### src/rtl/cdb_arbiter_pkg.sv
`default_nettype none
// ============================================================================
// Module   : cdb_arbiter_pkg
// Brief    : Shared types and defaults for the CDB arbiter slice.
// Revision : 1.0 - initial release
// ============================================================================
package cdb_arbiter_pkg;

    // Default machine configuration: broadcast lanes and FU result ports.
    localparam int NUM_CDB_DEF   = 2;
    localparam int FUNC_UNIT_NUM = 8;

    // Result payload broadcast on every CDB lane.
    typedef struct packed {
        logic [6:0]  dest_prf;
        logic [5:0]  rob_entry;
        logic [31:0] value;
        logic [17:0] branch_address;
        logic        value_valid;
    } CDB_PACKET;

    localparam int CDB_PKT_W = $bits(CDB_PACKET);
    localparam int CDB_SRC_W = $clog2(FUNC_UNIT_NUM);

    // Index of the functional unit that produced a lane's result.
    typedef logic [CDB_SRC_W-1:0] cdb_src_t;

endpackage : cdb_arbiter_pkg
`default_nettype wire

### src/rtl/cdb_arbiter_rr_multi_grant.sv
`default_nettype none
// ============================================================================
// Module   : rr_multi_grant
// Brief    : Combinational rotating-priority selector issuing up to NUM_CDB
//            one-hot grants. Requests are rotated so rr_ptr sits at bit 0,
//            the lowest set bits are peeled off one per lane, and each grant
//            is rotated back into source order.
// Revision : 1.0 - initial release
// ============================================================================
module rr_multi_grant #(
    parameter int NUM_SRC = 8,
    parameter int NUM_CDB = 2,
    parameter int IDX_W   = $clog2(NUM_SRC)
) (
    input  logic [NUM_SRC-1:0]         i_req,
    input  logic [IDX_W-1:0]           i_rr_ptr,
    output logic [NUM_CDB*NUM_SRC-1:0] o_grant,
    output logic                       o_any,
    output logic [IDX_W-1:0]           o_last_idx
);

    logic [2*NUM_SRC-1:0] w_req_dbl;
    logic [NUM_SRC-1:0]   w_rot;
    logic [NUM_SRC-1:0]   w_rem;
    logic [NUM_SRC-1:0]   w_rot_grant [NUM_CDB];
    logic [2*NUM_SRC-1:0] w_ungr_dbl  [NUM_CDB];
    logic [IDX_W-1:0]     w_last_pos;
    logic [IDX_W:0]       w_sum;

    // Rotate requests right so the highest-priority source lands on bit 0.
    assign w_req_dbl = {i_req, i_req} >> i_rr_ptr;
    assign w_rot     = w_req_dbl[NUM_SRC-1:0];

    // Peel off the lowest remaining request for each lane in turn; later
    // lanes are further along the scan, so the last hit is the last grant.
    always_comb begin
        w_rem      = w_rot;
        w_last_pos = '0;
        for (int k = 0; k < NUM_CDB; k++) begin
            w_rot_grant[k] = w_rem & (~w_rem + NUM_SRC'(1));
            w_rem          = w_rem & ~w_rot_grant[k];
            for (int j = 0; j < NUM_SRC; j++) begin
                if (w_rot_grant[k][j]) begin
                    w_last_pos = IDX_W'(j);
                end
            end
        end
    end

    // Rotate each lane's grant back into source numbering.
    generate
        for (genvar k = 0; k < NUM_CDB; k++) begin : g_lane
            assign w_ungr_dbl[k] = {w_rot_grant[k], w_rot_grant[k]} << i_rr_ptr;
            assign o_grant[k*NUM_SRC +: NUM_SRC] = w_ungr_dbl[k][2*NUM_SRC-1:NUM_SRC];
        end
    endgenerate

    assign o_any = |w_rot_grant[0];

    // Map the last rotated position back to a source index, modulo NUM_SRC.
    assign w_sum      = {1'b0, i_rr_ptr} + {1'b0, w_last_pos};
    assign o_last_idx = (w_sum >= (IDX_W+1)'(NUM_SRC)) ? IDX_W'(w_sum - (IDX_W+1)'(NUM_SRC))
                                                        : w_sum[IDX_W-1:0];

endmodule : rr_multi_grant
`default_nettype wire

### src/rtl/cdb_arbiter.sv
`default_nettype none
// ============================================================================
// Module   : cdb_arbiter
// Brief    : Buffered arbiter from FU result ports onto NUM_CDB registered
//            broadcast lanes. Each source owns one holding entry; occupied
//            entries compete under rotating priority so no unit starves.
// Revision : 1.0 - initial release
// ============================================================================
module cdb_arbiter
    import cdb_arbiter_pkg::*;
#(
    parameter int NUM_SRC = FUNC_UNIT_NUM,
    parameter int NUM_CDB = NUM_CDB_DEF,
    parameter int PKT_W   = CDB_PKT_W,
    parameter int BYPASS  = 0,
    parameter int CNT_W   = 16
) (
    input  logic                               i_clock,
    input  logic                               i_reset,
    input  logic                               i_nuke,
    input  logic [NUM_SRC-1:0]                 i_fu_valid,
    input  logic [NUM_SRC*PKT_W-1:0]           i_fu_packet,
    output logic [NUM_SRC-1:0]                 o_src_ready,
    output logic [NUM_CDB-1:0]                 o_cdb_valid,
    output logic [NUM_CDB*PKT_W-1:0]           o_cdb_packet,
    output logic [NUM_CDB*$clog2(NUM_SRC)-1:0] o_cdb_src,
    output logic [CNT_W-1:0]                   o_contention_cnt
);

    localparam int   IDX_W       = $clog2(NUM_SRC);
    localparam int   POP_W       = $clog2(NUM_SRC + 1);
    localparam logic c_BYPASS_EN = (BYPASS != 0);

    logic [NUM_SRC-1:0]         r_hv;
    logic [PKT_W-1:0]           r_hp [NUM_SRC];
    logic [IDX_W-1:0]           r_rr;
    logic [NUM_CDB-1:0]         r_cv;
    logic [NUM_CDB*PKT_W-1:0]   r_cp;
    logic [NUM_CDB*IDX_W-1:0]   r_cs;
    logic [CNT_W-1:0]           r_cnt;

    logic                       w_block;
    logic [NUM_SRC-1:0]         w_cand;
    logic [NUM_SRC-1:0]         w_req;
    logic [PKT_W-1:0]           w_cand_pkt [NUM_SRC];
    logic [NUM_CDB*NUM_SRC-1:0] w_grant;
    logic                       w_any;
    logic [IDX_W-1:0]           w_last;
    logic [IDX_W-1:0]           w_next_rr;
    logic [NUM_SRC-1:0]         w_grant_or;
    logic [NUM_SRC-1:0]         w_ready;
    logic [NUM_SRC-1:0]         w_accept;
    logic [NUM_SRC-1:0]         w_bypass_grant;
    logic [NUM_SRC-1:0]         w_load;
    logic [NUM_SRC-1:0]         w_hv_next;
    logic [NUM_CDB-1:0]         w_lane_valid;
    logic [PKT_W-1:0]           w_lane_pkt [NUM_CDB];
    logic [IDX_W-1:0]           w_lane_src [NUM_CDB];
    logic [POP_W-1:0]           w_pop;
    logic                       w_contend;

    // Reset and squash both freeze acceptance and arbitration for the cycle.
    assign w_block = i_reset | i_nuke;

    // An empty slot may present its incoming packet directly when bypass is on.
    assign w_cand = r_hv | ({NUM_SRC{c_BYPASS_EN}} & i_fu_valid & ~r_hv);
    assign w_req  = {NUM_SRC{~w_block}} & w_cand;

    generate
        for (genvar i = 0; i < NUM_SRC; i++) begin : g_cand_pkt
            assign w_cand_pkt[i] = r_hv[i] ? r_hp[i] : i_fu_packet[i*PKT_W +: PKT_W];
        end
    endgenerate

    rr_multi_grant #(
        .NUM_SRC (NUM_SRC),
        .NUM_CDB (NUM_CDB),
        .IDX_W   (IDX_W)
    ) u_grant (
        .i_req      (w_req),
        .i_rr_ptr   (r_rr),
        .o_grant    (w_grant),
        .o_any      (w_any),
        .o_last_idx (w_last)
    );

    assign w_next_rr = (w_last == IDX_W'(NUM_SRC - 1)) ? '0 : w_last + IDX_W'(1);

    // Collapse per-lane grants and steer each winner's payload and index onto its lane.
    always_comb begin
        w_grant_or = '0;
        for (int k = 0; k < NUM_CDB; k++) begin
            w_lane_valid[k] = |w_grant[k*NUM_SRC +: NUM_SRC];
            w_lane_pkt[k]   = '0;
            w_lane_src[k]   = '0;
            for (int i = 0; i < NUM_SRC; i++) begin
                if (w_grant[k*NUM_SRC + i]) begin
                    w_lane_pkt[k] = w_lane_pkt[k] | w_cand_pkt[i];
                    w_lane_src[k] = w_lane_src[k] | IDX_W'(i);
                end
            end
            w_grant_or = w_grant_or | w_grant[k*NUM_SRC +: NUM_SRC];
        end
    end

    // A slot can take a new packet when empty or when draining this cycle.
    assign w_ready        = {NUM_SRC{~w_block}} & (~r_hv | w_grant_or);
    assign w_accept       = i_fu_valid & w_ready;
    assign w_bypass_grant = w_grant_or & ~r_hv;
    assign w_load         = w_accept & ~w_bypass_grant;
    assign w_hv_next      = w_load | (r_hv & ~w_grant_or);

    // Count candidates to detect cycles with more contenders than lanes.
    always_comb begin
        w_pop = '0;
        for (int i = 0; i < NUM_SRC; i++) begin
            w_pop = w_pop + POP_W'(w_cand[i]);
        end
    end
    assign w_contend = (w_pop > POP_W'(NUM_CDB));

    // Control state, lane registers and the contention counter.
    always_ff @(posedge i_clock) begin
        if (i_reset) begin
            r_hv  <= '0;
            r_rr  <= '0;
            r_cv  <= '0;
            r_cp  <= '0;
            r_cs  <= '0;
            r_cnt <= '0;
        end else begin
            if (w_contend && (r_cnt != {CNT_W{1'b1}})) begin
                r_cnt <= r_cnt + CNT_W'(1);
            end
            if (i_nuke) begin
                r_hv <= '0;
                r_cv <= '0;
                r_rr <= '0;
            end else begin
                r_hv <= w_hv_next;
                r_cv <= w_lane_valid;
                for (int k = 0; k < NUM_CDB; k++) begin
                    if (w_lane_valid[k]) begin
                        r_cp[k*PKT_W +: PKT_W] <= w_lane_pkt[k];
                        r_cs[k*IDX_W +: IDX_W] <= w_lane_src[k];
                    end
                end
                if (w_any) begin
                    r_rr <= w_next_rr;
                end
            end
        end
    end

    // Holding payloads need no reset; their valid bits gate every use.
    always_ff @(posedge i_clock) begin
        for (int i = 0; i < NUM_SRC; i++) begin
            if (w_load[i]) begin
                r_hp[i] <= i_fu_packet[i*PKT_W +: PKT_W];
            end
        end
    end

    assign o_src_ready      = w_ready;
    assign o_cdb_valid      = r_cv;
    assign o_cdb_packet     = r_cp;
    assign o_cdb_src        = r_cs;
    assign o_contention_cnt = r_cnt;

endmodule : cdb_arbiter
`default_nettype wire

### config.mk
export PLATFORM = asap7
export DESIGN_NAME = cdb_arbiter
export DESIGN_NICKNAME = d
export VERILOG_FILES = /design/src/rtl/cdb_arbiter_pkg.sv /design/src/rtl/cdb_arbiter_rr_multi_grant.sv /design/src/rtl/cdb_arbiter.sv
export SDC_FILE = /design/constraint.sdc
export NUM_CORES = 1
export LEC_CHECK = 0
export ABC_CLOCK_PERIOD_IN_PS = 470
export BUFFER_PORTS_ARGS = -buffer_cell BUFx2_ASAP7_75t_R
export CORE_MARGIN = 1.2
export CORE_UTILIZATION = 58
export CORNER = BC
export DETAILED_ROUTE_END_ITERATION = 12
export GPL_TIMING_DRIVEN = 1
export PLACE_DENSITY = 0.9
export SYNTH_ARGS = -nofsm -noshare
export SYNTH_HDL_FRONTEND = slang
export SYNTH_SLANG_ARGS = --single-unit
### constraint.sdc
# times in ps, capacitances in fF
create_clock -name i_clock -period 470 [get_ports i_clock]
set_input_delay 47 -clock i_clock [delete_from_list [all_inputs] [get_ports i_clock]]
set_output_delay 47 -clock i_clock [all_outputs]
set_load 1 [all_outputs]
# Word level (Yosys, flattened, before mapping)

Memories as Yosys holds them, arrays and structs flattened.
Cells that the tools add are included.

Memories kept: 1
Input port bits: 523
RAM bits: 512
Flip-flop bits (word level): 163
ROM bits: 0
Latch bits: 0
Output and inout port bits: 160

Reductions and logical operators: 7
$lt $le $gt $ge: 2
Divide/modulo/power cells: 0
Shift-type cells: 3
Equality and inequality tests: 2
Add/sub/neg operators: 13
Bitwise operators: 35
Multipliers: 0
Multiplexer cells: 71

Memory list:

| name | words | bits a word | read ports | clocked after Yosys merged registers in | wr ports | RTL line          | source |
|---|---|---|---|---|---|---|---|
| r_hp | 8     | 64          | 8          | 0                                       | 8        | cdb_arbiter.sv:35 | `logic [PKT_W-1:0] r_hp [NUM_SRC];` |

Operator list:

| operator                                                       | count |
|---|---|
| 2-to-1 mux 64 bit                                              | 24 |
| bitwise OR 64 bit                                              | 14 |
| bitwise AND 8 bit                                              | 9 |
| 2-to-1 mux 3 bit                                               | 22 |
| NOT 8 bit                                                      | 6 |
| left shift 16 x 3 -> 16 bit                                    | 2 |
| bitwise OR 8 bit                                               | 3 |
| OR reduction 8 bit                                             | 3 |
| 2-to-1 mux 1 bit                                               | 19 |
| adder 16 x 1 -> 16 bit (second input constant)                 | 1 |
| adder 4 x 1 -> 4 bit                                           | 4 |
| adder 8 x 1 -> 8 bit (second input constant)                   | 2 |
| != test 16 bit (second input constant)                         | 1 |
| right shift 16 x 3 -> 8 bit                                    | 1 |
| 2-to-1 mux 2 bit                                               | 6 |
| adder 3 x 1 -> 4 bit                                           | 1 |
| adder 3 x 3 -> 4 bit                                           | 1 |
| >= comparator 4 bit (second input constant)                    | 1 |
| greater-than comparator 4 x 2 -> 1 bit (second input constant) | 1 |
| AND reduction 2 bit                                            | 2 |
| adder 2 x 1 -> 3 bit                                           | 1 |
| adder 3 x 1 -> 3 bit (second input constant)                   | 1 |
| == test 3 bit (second input constant)                          | 1 |
| subtractor 3 x 1 -> 3 bit (second input constant)              | 1 |
| 5 further kinds                                                | 6 |

# Depth between registers and ports, before layout

Gate-level depths: netlist of the first run.

Depth in word-level cells: 28
Mapped depth: 17

# Modules after synthesis

Synthesis of the first run repeated with hierarchy kept, for this count alone.

Cell total of the unflattened synthesis: 5,222
Area, all modules: 611.806 um^2

By module, submodules not included:

| module         | times used | sequential area each (um^2) | cells each | area each (um^2) |
|---|---|---|---|---|
| cdb_arbiter    | 1          | 196.830                     | 4,949      | 583.302 |
| rr_multi_grant | 1          | 0.000                       | 273        | 28.504 |

# Least setup slack after synthesis of the first run

Ideal clock, no wire load.

Path kind: reg2reg
Start: register r_rr[0]
End: register r_cp[104], in the netlist o_cdb_packet[104]
Required time: 454.8 ps
Arrival time: 408.2 ps
Stages on the path, launching flop included: 16
Slack: 46.6 ps
Buffers on the path: 4
Clock period less this slack: 423.4 ps
Cells stage by stage: DFFHQNx1 BUFx2 AND2x2 AOI21x1 AO221x1 BUFx2 AO222x2 OR3x2 OA211x2 AO32x1 OR3x2 AO21x1 NOR3x2 BUFx6f BUFx3 OA211x2

Word-level cells in the longest chain between the ends: 25

RTL lines:

| what                          | RTL line                         | source |
|---|---|---|
| start, declared               | cdb_arbiter.sv:36                | `logic [IDX_W-1:0] r_rr;` |
| start signal, assigned        | cdb_arbiter.sv:149               | `r_rr <= w_next_rr;` |
| right shift 16 x 3 -> 8 bit   | cdb_arbiter_rr_multi_grant.sv:31 | `assign w_req_dbl = {i_req, i_req} >> i_rr_ptr;` |
| NOT 8 bit                     | cdb_arbiter_rr_multi_grant.sv:40 | `w_rot_grant[k] = w_rem & (~w_rem + NUM_SRC'(1));` |
| adder 8 x 1 -> 8 bit          | cdb_arbiter_rr_multi_grant.sv:40 |  |
| bitwise AND 8 bit             | cdb_arbiter_rr_multi_grant.sv:40 |  |
| NOT 8 bit                     | cdb_arbiter_rr_multi_grant.sv:41 | `w_rem = w_rem & ~w_rot_grant[k];` |
| bitwise AND 8 bit             | cdb_arbiter_rr_multi_grant.sv:41 |  |
| NOT 8 bit                     | cdb_arbiter_rr_multi_grant.sv:40 |  |
| adder 8 x 1 -> 8 bit          | cdb_arbiter_rr_multi_grant.sv:40 |  |
| [9 not listed]                | --                               |  |
| bitwise OR 64 bit             | cdb_arbiter.sv:98                | `w_lane_pkt[k] = w_lane_pkt[k] \| w_cand_pkt[i];` |
| 2-to-1 mux 64 bit             | cdb_arbiter.sv:97                | `if (w_grant[k*NUM_SRC + i]) begin` |
| bitwise OR 64 bit             | cdb_arbiter.sv:98                |  |
| 2-to-1 mux 64 bit             | cdb_arbiter.sv:97                |  |
| bitwise OR 64 bit             | cdb_arbiter.sv:98                |  |
| 2-to-1 mux 64 bit             | cdb_arbiter.sv:97                |  |
| bitwise OR 64 bit             | cdb_arbiter.sv:98                |  |
| 2-to-1 mux 64 bit             | cdb_arbiter.sv:97                |  |
| end signal, assigned by index | cdb_arbiter.sv:144               | `r_cp[k*PKT_W +: PKT_W] <= w_lane_pkt[k];` |
| end, declared                 | cdb_arbiter.sv:38                | `logic [NUM_CDB*PKT_W-1:0] r_cp;` |

Mark *: on every way between the ends. The rest lies on a longest branch, timed or not.
A chain may end at the register's enable or synchronous reset.

# Final worst setup path of the first run

Start: register r_rr[0]
End: output port o_src_ready[2]

Word-level cells in the longest chain between the ends: 13

RTL lines:

| what                        | RTL line                         | source |
|---|---|---|
| right shift 16 x 3 -> 8 bit | cdb_arbiter_rr_multi_grant.sv:31 |  |
| NOT 8 bit                   | cdb_arbiter_rr_multi_grant.sv:40 |  |
| adder 8 x 1 -> 8 bit        | cdb_arbiter_rr_multi_grant.sv:40 |  |
| bitwise AND 8 bit           | cdb_arbiter_rr_multi_grant.sv:40 |  |
| NOT 8 bit                   | cdb_arbiter_rr_multi_grant.sv:41 |  |
| bitwise AND 8 bit           | cdb_arbiter_rr_multi_grant.sv:41 |  |
| NOT 8 bit                   | cdb_arbiter_rr_multi_grant.sv:40 |  |
| adder 8 x 1 -> 8 bit        | cdb_arbiter_rr_multi_grant.sv:40 |  |
| bitwise AND 8 bit           | cdb_arbiter_rr_multi_grant.sv:40 |  |
| left shift 16 x 3 -> 16 bit | cdb_arbiter_rr_multi_grant.sv:53 | `assign w_ungr_dbl[k] = {w_rot_grant[k], w_rot_grant[k]} << i_rr_ptr;` |
| bitwise OR 8 bit (*)        | cdb_arbiter.sv:102               | `w_grant_or = w_grant_or \| w_grant[k*NUM_SRC +: NUM_SRC];` |
| bitwise OR 8 bit (*)        | cdb_arbiter.sv:107               | `assign w_ready = {NUM_SRC{~w_block}} & (~r_hv \| w_grant_or);` |
| bitwise AND 8 bit (*)       | cdb_arbiter.sv:107               |  |
| end, declared               | cdb_arbiter.sv:23                | `output logic [NUM_SRC-1:0] o_src_ready,` |

Marked as above.

==> flow_summary.ini, run 1 <==
[timing]
worst_pin_slew_ps = 335
setup_viol = 6
setup_slack_ps = -9.33
fmax_mhz = 2090
hold_violations = 0
rsz0062_at_grt = yes
min_period_ps = 479
fin_crit_sh = 1.02
timing.max_slew.rel_slack = -0.0472
drv_slew = 24
fin_worst_skew_ps = 11.3

[critical_path]
critical_path_class = flip-flop to primary output
path_max_fanout = 7
endpoint_kind = primary output
startpoint_type = flip-flop
cp.arrival_ps = 432
worst_ep_required_time_ps = 423
r2r_setup_slack_ps = 2

[detailed_routing]
detail_route.wl_per_cell_um = 3.71
drtPass1Iterations = 6
ant_nets = 0
dr_total_vias = 57200
wl_um = 23500
wl_m3_um = 10100
dr_wl_m4_um = 5170
drc = 0
drtIter0Drc = 2362
m2_length_um = 5140
viasPerCell = 9.03

[cts]
cts_root_buf = BUFx8
cts_max_path_buffers = 3
cts_buffers = 35
htreeDepth = 2
cts_tree = built
clk_latency_ps = 82
clkSinkCount = 675
cts.clk_slew.worst_paths_ps = 23

[yosys]
syn_area_per_cell_um2 = 0.123
netlist_area_um2 = 558
yosysTopAreaCellShare = 0.353
ys_types = 44
synth_warnings = 1
yosysTopAreaCell = DFFHQNx1
synth_nets = 5058
synthArstFlopShare = 0
ys.flop_type = DFFHQNx1
ys_ff_latch = 675
synth_seq_area_share = 0.353
yosys-top-cells-area = DFFHQNx1 (35%), AO21x1 (17%), NOR2x1 (16%)
netlist_instances = 4534

[global_routing]
grt_pass1_vias = 50100
grt_start_max_net_pins = 130
grt_use_total = 0.237
overflow = 0
grt_pass1_wl_um = 31800

[power]
vdd_drop_max_mv = 13.0
leakage_nw = 399
intPower_mw = 8.08
combPwrFrac = 0.578
p_switching_mw = 5.22
p_sw_frac = 0.392
clock_power_share = 0.129
pwr_density_cell_nw_per_um2 = 19100
pwr-share-seq = 0.293

[floorplanning]
die_area_um2 = 1120
fp.coreArea_um2 = 952
rows = 114
die_y_um = 33.4
start_util = 0.586
io-pin-count = 683
die_w_um = 33.4

[worst_hold_path]
hold_path_class = input port to flip-flop

[status]
violations = slew limit, setup timing
status = finished with violations

[placement]
dp_cells = 5205
post-place-ws_ps = 8.03
gp_congestion = 0.743
port_buffers = 682
hpwl_um = 16500

[finish]
fillers = 3719
syn_to_final_growth_pct = 24.8
nNetsFinal = 6547
drive_gt1_frac = 0.393
multi_input_area_um2 = 323
regArea_um2 = 197
diodes = 0
instances_no_fill = 6334

[job]
maxCapViolCount = 0
## timing repair
| item | CTS | global route |
|---|---|---|
| endpoints found under the hold margin | 520 | 2 |
| resized for setup | 34 | 12 |
| setup endpoints to repair | 8 | 33 |
| gates cloned | 0 | 1 |
| hold buffers | 1018 | 2 |
| setup buffers | 32 | 14 |
| pin swaps | 30 | 16 |
## area by class of cell
cell class / instances / share of cell area
Tap cell: 286 / 0.0120
Clock buffer: 54 / 0.0208
Clock inverter: 8 / 0.00124
Timing Repair Buffer: 1880 / 0.207
Multi-Input combinational cell: 3254 / 0.464
Sequential cell: 675 / 0.283
Inverter: 177 / 0.0113
## power groups by stage
stage	registers (mW)	logic, mW	clock network, mW
after floorplan	3.89	5.66	0
after global placement	3.92	6.86	0
after detailed placement	3.94	6.92	0
after CTS	3.87	7.25	1.67
after global routing	3.92	7.69	1.73
final	3.90	7.68	1.72
## sequential cells by signal, indices dropped and copies added (netlist names)
signal,cells
o_cdb_packet,128
o_cdb_src,6
o_cdb_valid,2
o_contention_cnt,16
r_hp,512
r_hv,8
r_rr,3
## cells by family (layout without fill, tap and decap cells)
| group | Yosys count | after routing | synth area share |
|---|---|---|---|
| DFF | 675 | 675 | 0.353 |
| adders and majority gates | 3 | 3 | 0.000836 |
| buffers and inverters | 605 | 2119 | 0.0712 |
| xor gates and xnor gates | 8 | 8 | 0.00230 |
| and+or+nand+nor | 1392 | 1392 | 0.222 |
| AOI/OAI and AO/OA | 1851 | 1851 | 0.351 |
## placed cells by master (no fill, tap or decap), types with 40 or more instances in the layout
master    netlist  final
BUFx2         390   1701
AO21x1       1115   1111
NOR2x1       1029   1029
DFFHQNx1      675    666
AO22x1        240    236
INVx1         175    173
OA211x2       155    155
BUFx3          34    118
OR3x1         113    109
AO221x1       108    102
AO222x2        68     68
OR4x1          61     60
BUFx6f          2     59
OA21x2         55     55
AO32x1         51     51
AND3x1         48     40
## final timing paths
| kind | end | cells after the start | start |
|---|---|---|---|
| min reg2reg | o_contention_cnt[14] | 1 | o_contention_cnt[14] |
| max | o_src_ready[2] | 13 | r_rr[0] |
| min | r_hp[0][218] | 3 | i_fu_packet[218] |
| max reg2reg | o_cdb_packet[104] | 18 | r_rr[0] |
## worst max-delay path: stages (launching register included)
cell,delay (ps)
DFFHQNx2,52
BUFx6f,20
AND2x2,16
AOI21x1,21
BUFx3,19
AOI221x1,21
OA211x2,28
OA211x2,24
OR3x2,30
OA33x2,30
OA211x2,28
OR3x1,26
AND2x2,18
BUFx3,13
## cell usage after synthesis, drive strengths merged (5+ instances only)
cell type / number
OA21: 55
OA211: 155
AND4: 8
OAI21: 8
AO222: 68
AOI221: 8
NOR2: 1030
BUF: 428
NAND2: 35
AO221: 108
OR2: 37
AO32: 51
XNOR2: 7
AND2: 47
DFFHQN: 675
AO22: 240
AOI22: 6
AND3: 48
OA31: 7
OR3: 115
AOI21: 15
AO21: 1115
AOI211: 5
OR4: 61
INV: 177
## per-layer routing
layer  share of wire  vias to the layer above  track usage
M7            0.0071                        -       0.0142
M6            0.0082                       44      0.00751
M5              0.12                      161        0.159
M4              0.22                     1817        0.164
M3              0.43                     7800        0.439
M2              0.22                    28200        0.408
M1                 -                    19100            -
## per-stage QoR
stage	utilization	total power [mW]	cell area [um^2]	TNS, ps	hold slack (ps)
after floorplan	-	9.54	558	0	39.0
after global placement	0.630	10.8	600	0	45.1
after detailed placement	0.630	10.9	600	0	43.8
after CTS	0.728	12.8	694	-7.87	0.146
after global routing	0.731	13.3	696	-81.2	0.297
final	0.731	13.3	696	-43.4	0.394
No activity file was read; power rests on OpenSTA's default activity.
==> run 2: changes to the inputs <==
Settings changed: CORE_UTILIZATION 58 to 55, PLACE_DENSITY 0.9 to 0.86.
==> run 2 against run 1 <==
  * The flow still finishes with violations (slew limit, setup timing)
  * Routed wire length decreased by 1.2%
  * Sequential power about the same
  * Final area increased by 0.26%
  * Fmax decreased by 0.56%
  * Register-to-register slack got worse by 7 ps
  * Global-route usage decreased by 1.5 points
  * Critical path type unchanged
  * Largest cell class unchanged
  * Largest power group unchanged
==> flow_summary.ini, run 2 (synthesis gave the netlist of run 1 again) <==
[critical_path]
worst-path-buf-inv = 3
crit_chain = BUFx6f, AND2x2, AOI21x1, AO221x2, AO222x2, BUFx3, OR4x1, OA211x2, OA211x2, OA31x2, OR3x1, AND2x2, BUFx3
cp.arrival_ps = 435
endpoint_kind = primary output
rr_startpoint = r_rr[0]
path_max_fanout = 6
worstSetupStartpoint = r_rr[0]
startpoint_type = flip-flop
r2r_setup_slack_ps = -5
critical_path_class = flip-flop to primary output
r2r_end = o_cdb_packet[107]
slowest_stage = DFFHQNx2
crit_path_max_incr_delay_ps = 53
cp_num_cells = 13
worst_ep_required_time_ps = 423
worstRegToRegCells = 17
path_delay_family = compound AO/OA/AOI/OAI gates

[timing]
rsz0062_at_grt = yes
timing.max_slew.rel_slack = -0.526
fin_worst_skew_ps = 12.2
drv_slew = 128
hold_violations = 0
setup_viol = 14
fin_crit_sh = 1.03
min_period_ps = 482
setup_slack_ps = -12.0
setup_tns_ps = -70.8
fmax_mhz = 2070
worst_pin_slew_ps = 488

[status]
status = finished with violations
violations = slew limit, setup timing

[finish]
instances_no_fill = 6350
nNetsFinal = 6558
diodes = 0
layout_common_cells = BUFx2 (1701), AO21x1 (1113), NOR2x1 (1029), DFFHQNx1 (666), AO22x1 (238)
syn_to_final_growth_pct = 25.1
largest_reg_flops = 512
layout.cells.most_common = BUFx2
regMostFlops = r_hp
drive_gt1_frac = 0.393

[placement]
port_buffers = 682
dp_cells = 5212
gp_congestion = 0.719
hpwl_um = 16700

[detailed_routing]
drtPass1Iterations = 5
m2_length_um = 5370
dr_wl_m4_um = 4970
drtIter0Drc = 2274
dr_total_vias = 56200
ant_nets = 0
wl_m3_um = 9900
wl_um = 23200
viasPerCell = 8.86
detail_route.wl_per_cell_um = 3.66
routed.top_layer = M7
drc = 0

[power]
leakage_nw = 401
vdd_drop_max_mv = 12.4
power.total_mw = 13.3
pwr_density_cell_nw_per_um2 = 19100

[floorplanning]
die_area_um2 = 1170
fp.coreArea_um2 = 1000
start_util = 0.556
rows = 117
die_w_um = 34.2
io-pin-count = 683
die_y_um = 34.2

[global_routing]
grt_pass1_wl_um = 31500
overflow = 0
grt_start_max_net_pins = 131
grt_use_total = 0.223
grt_pass1_vias = 49400

[cts]
cts_root_buf = BUFx8
clkSinkCount = 675
cts_max_path_buffers = 3
cts_buffers = 36
cts.clk_slew.worst_paths_ps = 17
cts_tree = built
htreeDepth = 2
clk_latency_ps = 80

[worst_hold_path]
hp-start = i_fu_packet[385]
hold_depth = 3
min_to = r_hp[1][129]
hold_path_class = input port to flip-flop

[job]
maxCapViolCount = 0
run 2: report_power, final:
| group | internal [mW] | switching, mW | leakage [nW] |
|---|---|---|---|
| Sequential | 3.38 | 0.514 | 106 |
| Clock | 0.914 | 0.832 | 15.5 |
| Combinational | 3.82 | 3.84 | 279 |
| Total | 8.11 | 5.19 | 401 |
run 2: final cells by class:
class	instances	area [um^2]
Timing Repair Buffer	1889	145
Inverter	177	7.81
Timing Repair inverter	1	0.0583
Sequential cell	675	197
Tap cell	293	8.54
Clock buffer	55	15.0
Clock inverter	6	0.962
Multi-Input combinational cell	3254	323
Fill cell	4334	305
run 2: worst max-delay path by stage:
| stage | endpoint | slack, ps |
|---|---|---|
| global route | o_src_ready[2] | -20 |
| detailed placement | o_cdb_packet[107] | 2 |
| floorplan | o_cdb_packet[104] | 47 |
| finish | o_src_ready[3] | -12 |
| CTS | o_src_ready[3] | -7 |
| global placement | o_cdb_packet[107] | 8 |
run 2: metal layers:
metal	up-vias	global-route usage
M1	19200	-
M2	28100	0.392
M3	7122	0.407
M4	1610	0.153
M5	174	0.145
M6	32	0.0119
M7	-	0.0102
run 2: worst reg2reg max path, delay by kind of cell, from the launching register on:
family | cells | stage delay [ps]
and+or+nand+nor | 5 | 157
buffers and inverters | 5 | 97
AOI/OAI and AO/OA | 7 | 161
DFF | 1 | 53
run 2: stage by stage:
stage	util	setup slack, ps	instance area [um^2]	hold WS [ps]
after floorplan	-	46.6	558	39.0
after global placement	0.598	8.46	600	40.9
after detailed placement	0.598	2.50	600	40.7
after CTS	0.692	-7.34	694	0.0326
after global routing	0.696	-20.3	698	0.132
final	0.696	-12.0	698	1.67
run 2: what timing repair did:
item | in CTS | in global routing
hold buffers | 1011 | 10
endpoints found under the setup margin | 8 | 34
gates cloned | 1 | 1
setup buffers | 44 | 8
pin swaps | 31 | 30
endpoints found under the hold margin | 520 | 10
gates resized for setup | 24 | 25
==> run 3: changes to the inputs <==
Settings changed: CTS_BUF_LIST set to BUFx8_ASAP7_75t_R BUFx16f_ASAP7_75t_R, SETUP_SLACK_MARGIN set to 40.0.
==> run 3 against run 2 <==
  * The run still ends with slew limit, setup timing unresolved
  * Sequential cell count stayed put
  * Clock skew down 0.55 ps
  * Critical path depth down 1
  * Critical endpoint is now o_src_ready[0]
  * Largest power group unchanged
  * Highest routed layer unchanged
==> flow_summary.ini, run 3 (synthesis gave the netlist of run 1 again) <==
[timing]
rsz0062_at_grt = yes
worst_pin_slew_ps = 438
hold_violations = 0
min_period_ps = 480
fmax_mhz = 2080
fin_worst_skew_ps = 11.6
fin_crit_sh = 1.02
whs_ps = 2.33
timing.max_slew.rel_slack = -0.368
drv_slew = 100
setup_viol = 5
setup_slack_ps = -9.63

[critical_path]
cp.arrival_ps = 433
worst_ep_required_time_ps = 423
rr_startpoint = r_rr[0]
critical_path_class = flip-flop to primary output
startpoint_type = flip-flop
path_max_fanout = 18
r2r_end = r_hp[1][179]
r2r_setup_slack_ps = 6
worstRegToRegCells = 20
endpoint_kind = primary output

[placement]
hpwl_um = 16700
dp_cells = 5212
post-place-ws_ps = 2.50
port_buffers = 682
gp_congestion = 0.719

[global_routing]
grt_pass1_vias = 49600
grt_use_m3 = 0.412
use_m2 = 0.403
grt_start_max_net_pins = 131
grt_pass1_wl_um = 32100
top_usage_layer = M3
overflow = 0
grt_use_total = 0.227
gr-usage-m4 = 0.156

[job]
maxCapViolCount = 0

[worst_hold_path]
min_to = r_hp[1][73]
hp-start = i_fu_packet[329]
hold_path_class = input port to flip-flop
hold_depth = 3

[detailed_routing]
drtIter0Drc = 2716
detail_route.wl_per_cell_um = 3.90
drtPass1Iterations = 7
viasPerCell = 9.15
wl_um = 25200
dr_total_vias = 59200
ant_nets = 0
drc = 0

[power]
vdd_drop_max_mv = 10.4
pwr_density_cell_nw_per_um2 = 19500
power.total_mw = 14.2
leakage_nw = 436

[finish]
layout_common_cells = BUFx2 (1697), AO21x1 (1111), NOR2x1 (925), DFFHQNx1 (667), AO22x1 (233)
largest_reg_flops = 512
syn_to_final_growth_pct = 30.6
fillers = 3934
instances_no_fill = 6471
diodes = 0
nNetsFinal = 6679
regMostFlops = r_hp
drive_gt1_frac = 0.425
fin_util = 0.726
layout.cells.most_common = BUFx2

[cts]
cts_root_buf = BUFx8
clkSinkCount = 675
htreeDepth = 2
cts.clk_slew.worst_paths_ps = 16
clk_latency_ps = 80
cts_buffers = 36
cts_max_path_buffers = 3
cts_tree = built

[floorplanning]
fp.coreArea_um2 = 1000
start_util = 0.556
rows = 117
io-pin-count = 683
die_area_um2 = 1170
die_w_um = 34.2
die_y_um = 34.2

[status]
status = finished with violations
violations = slew limit, setup timing
[run 3: cell types whose count changed in the layout (fill, tap and decap cells not counted), sizes merged]
cell,previous run,this run
OR2,37,38
BUF,1944,2053
INV,183,194
[run 3: worst max path at each step]
stage / end / slack (ps) / cells after the start / startpoint
after floorplan: o_cdb_packet[104] / 47 / 15 / r_rr[0]
after global placement: o_cdb_packet[107] / 8 / 15 / i_nuke
after detailed placement: o_cdb_packet[107] / 2 / 15 / i_nuke
after CTS: o_src_ready[6] / -5 / 14 / r_rr[0]
after global routing: o_src_ready[3] / -17 / 14 / r_rr[0]
final: o_src_ready[0] / -10 / 12 / r_rr[2]
[run 3: per-stage QoR]
stage	setup TNS, ps	area (um^2)
3_5_place_dp	0	600
4_1_cts	-21.2	703
6_report	-36.3	728
5_1_grt	-97.0	728
3_3_place_gp	0	600
2_1_floorplan	0	558
[run 3: power by group]
| part | switching [mW] | leakage (nW) | internal, mW |
|---|---|---|---|
| Combinational | 4.21 | 316 | 4.43 |
| Sequential | 0.570 | 106 | 3.38 |
| Clock | 0.842 | 13.7 | 0.789 |
| Total | 5.62 | 436 | 8.60 |
[run 3: area by class of cell]
type | instances | area [um^2] | area share
clock buffer | 44 | 12.8 | 0.0176
clock inverter | 17 | 1.56 | 0.00214
inverter | 177 | 7.90 | 0.0109
multi-input combinational | 3255 | 330 | 0.453
sequential | 675 | 197 | 0.271
tap | 293 | 8.54 | 0.0117
timing repair buffer | 2009 | 170 | 0.233
timing repair inverter | 1 | 0.102 | 0.000140
[run 3: timing repair]
action	CTS	global route
gates cloned	15	46
hold buffers	1009	14
endpoints found under the setup margin	344	519
resized for setup	163	265
pin swaps	54	44
endpoints found under the hold margin	520	14
setup buffers	57	54
[run 3: critical path: stages (launching register included)]
cell and delay (ps):
DFFHQNx1 46, INVx1 38, BUFx3 35, AOI221x1 25
OA211x2 27, OA211x2 24, OR3x2 31, AO32x1 27
OA21x2 20, OR4x1 28, BUFx3 16, AND2x4 14
BUFx6f 12
[run 3: routing by layer]
metal	routed length, um	vias to the layer above	part of all wire
M7	126	-	0.0050
M6	271	28	0.011
M5	3050	263	0.12
M4	5630	2146	0.22
M3	10700	8525	0.42
M2	5490	28900	0.22
M1	-	19400	-
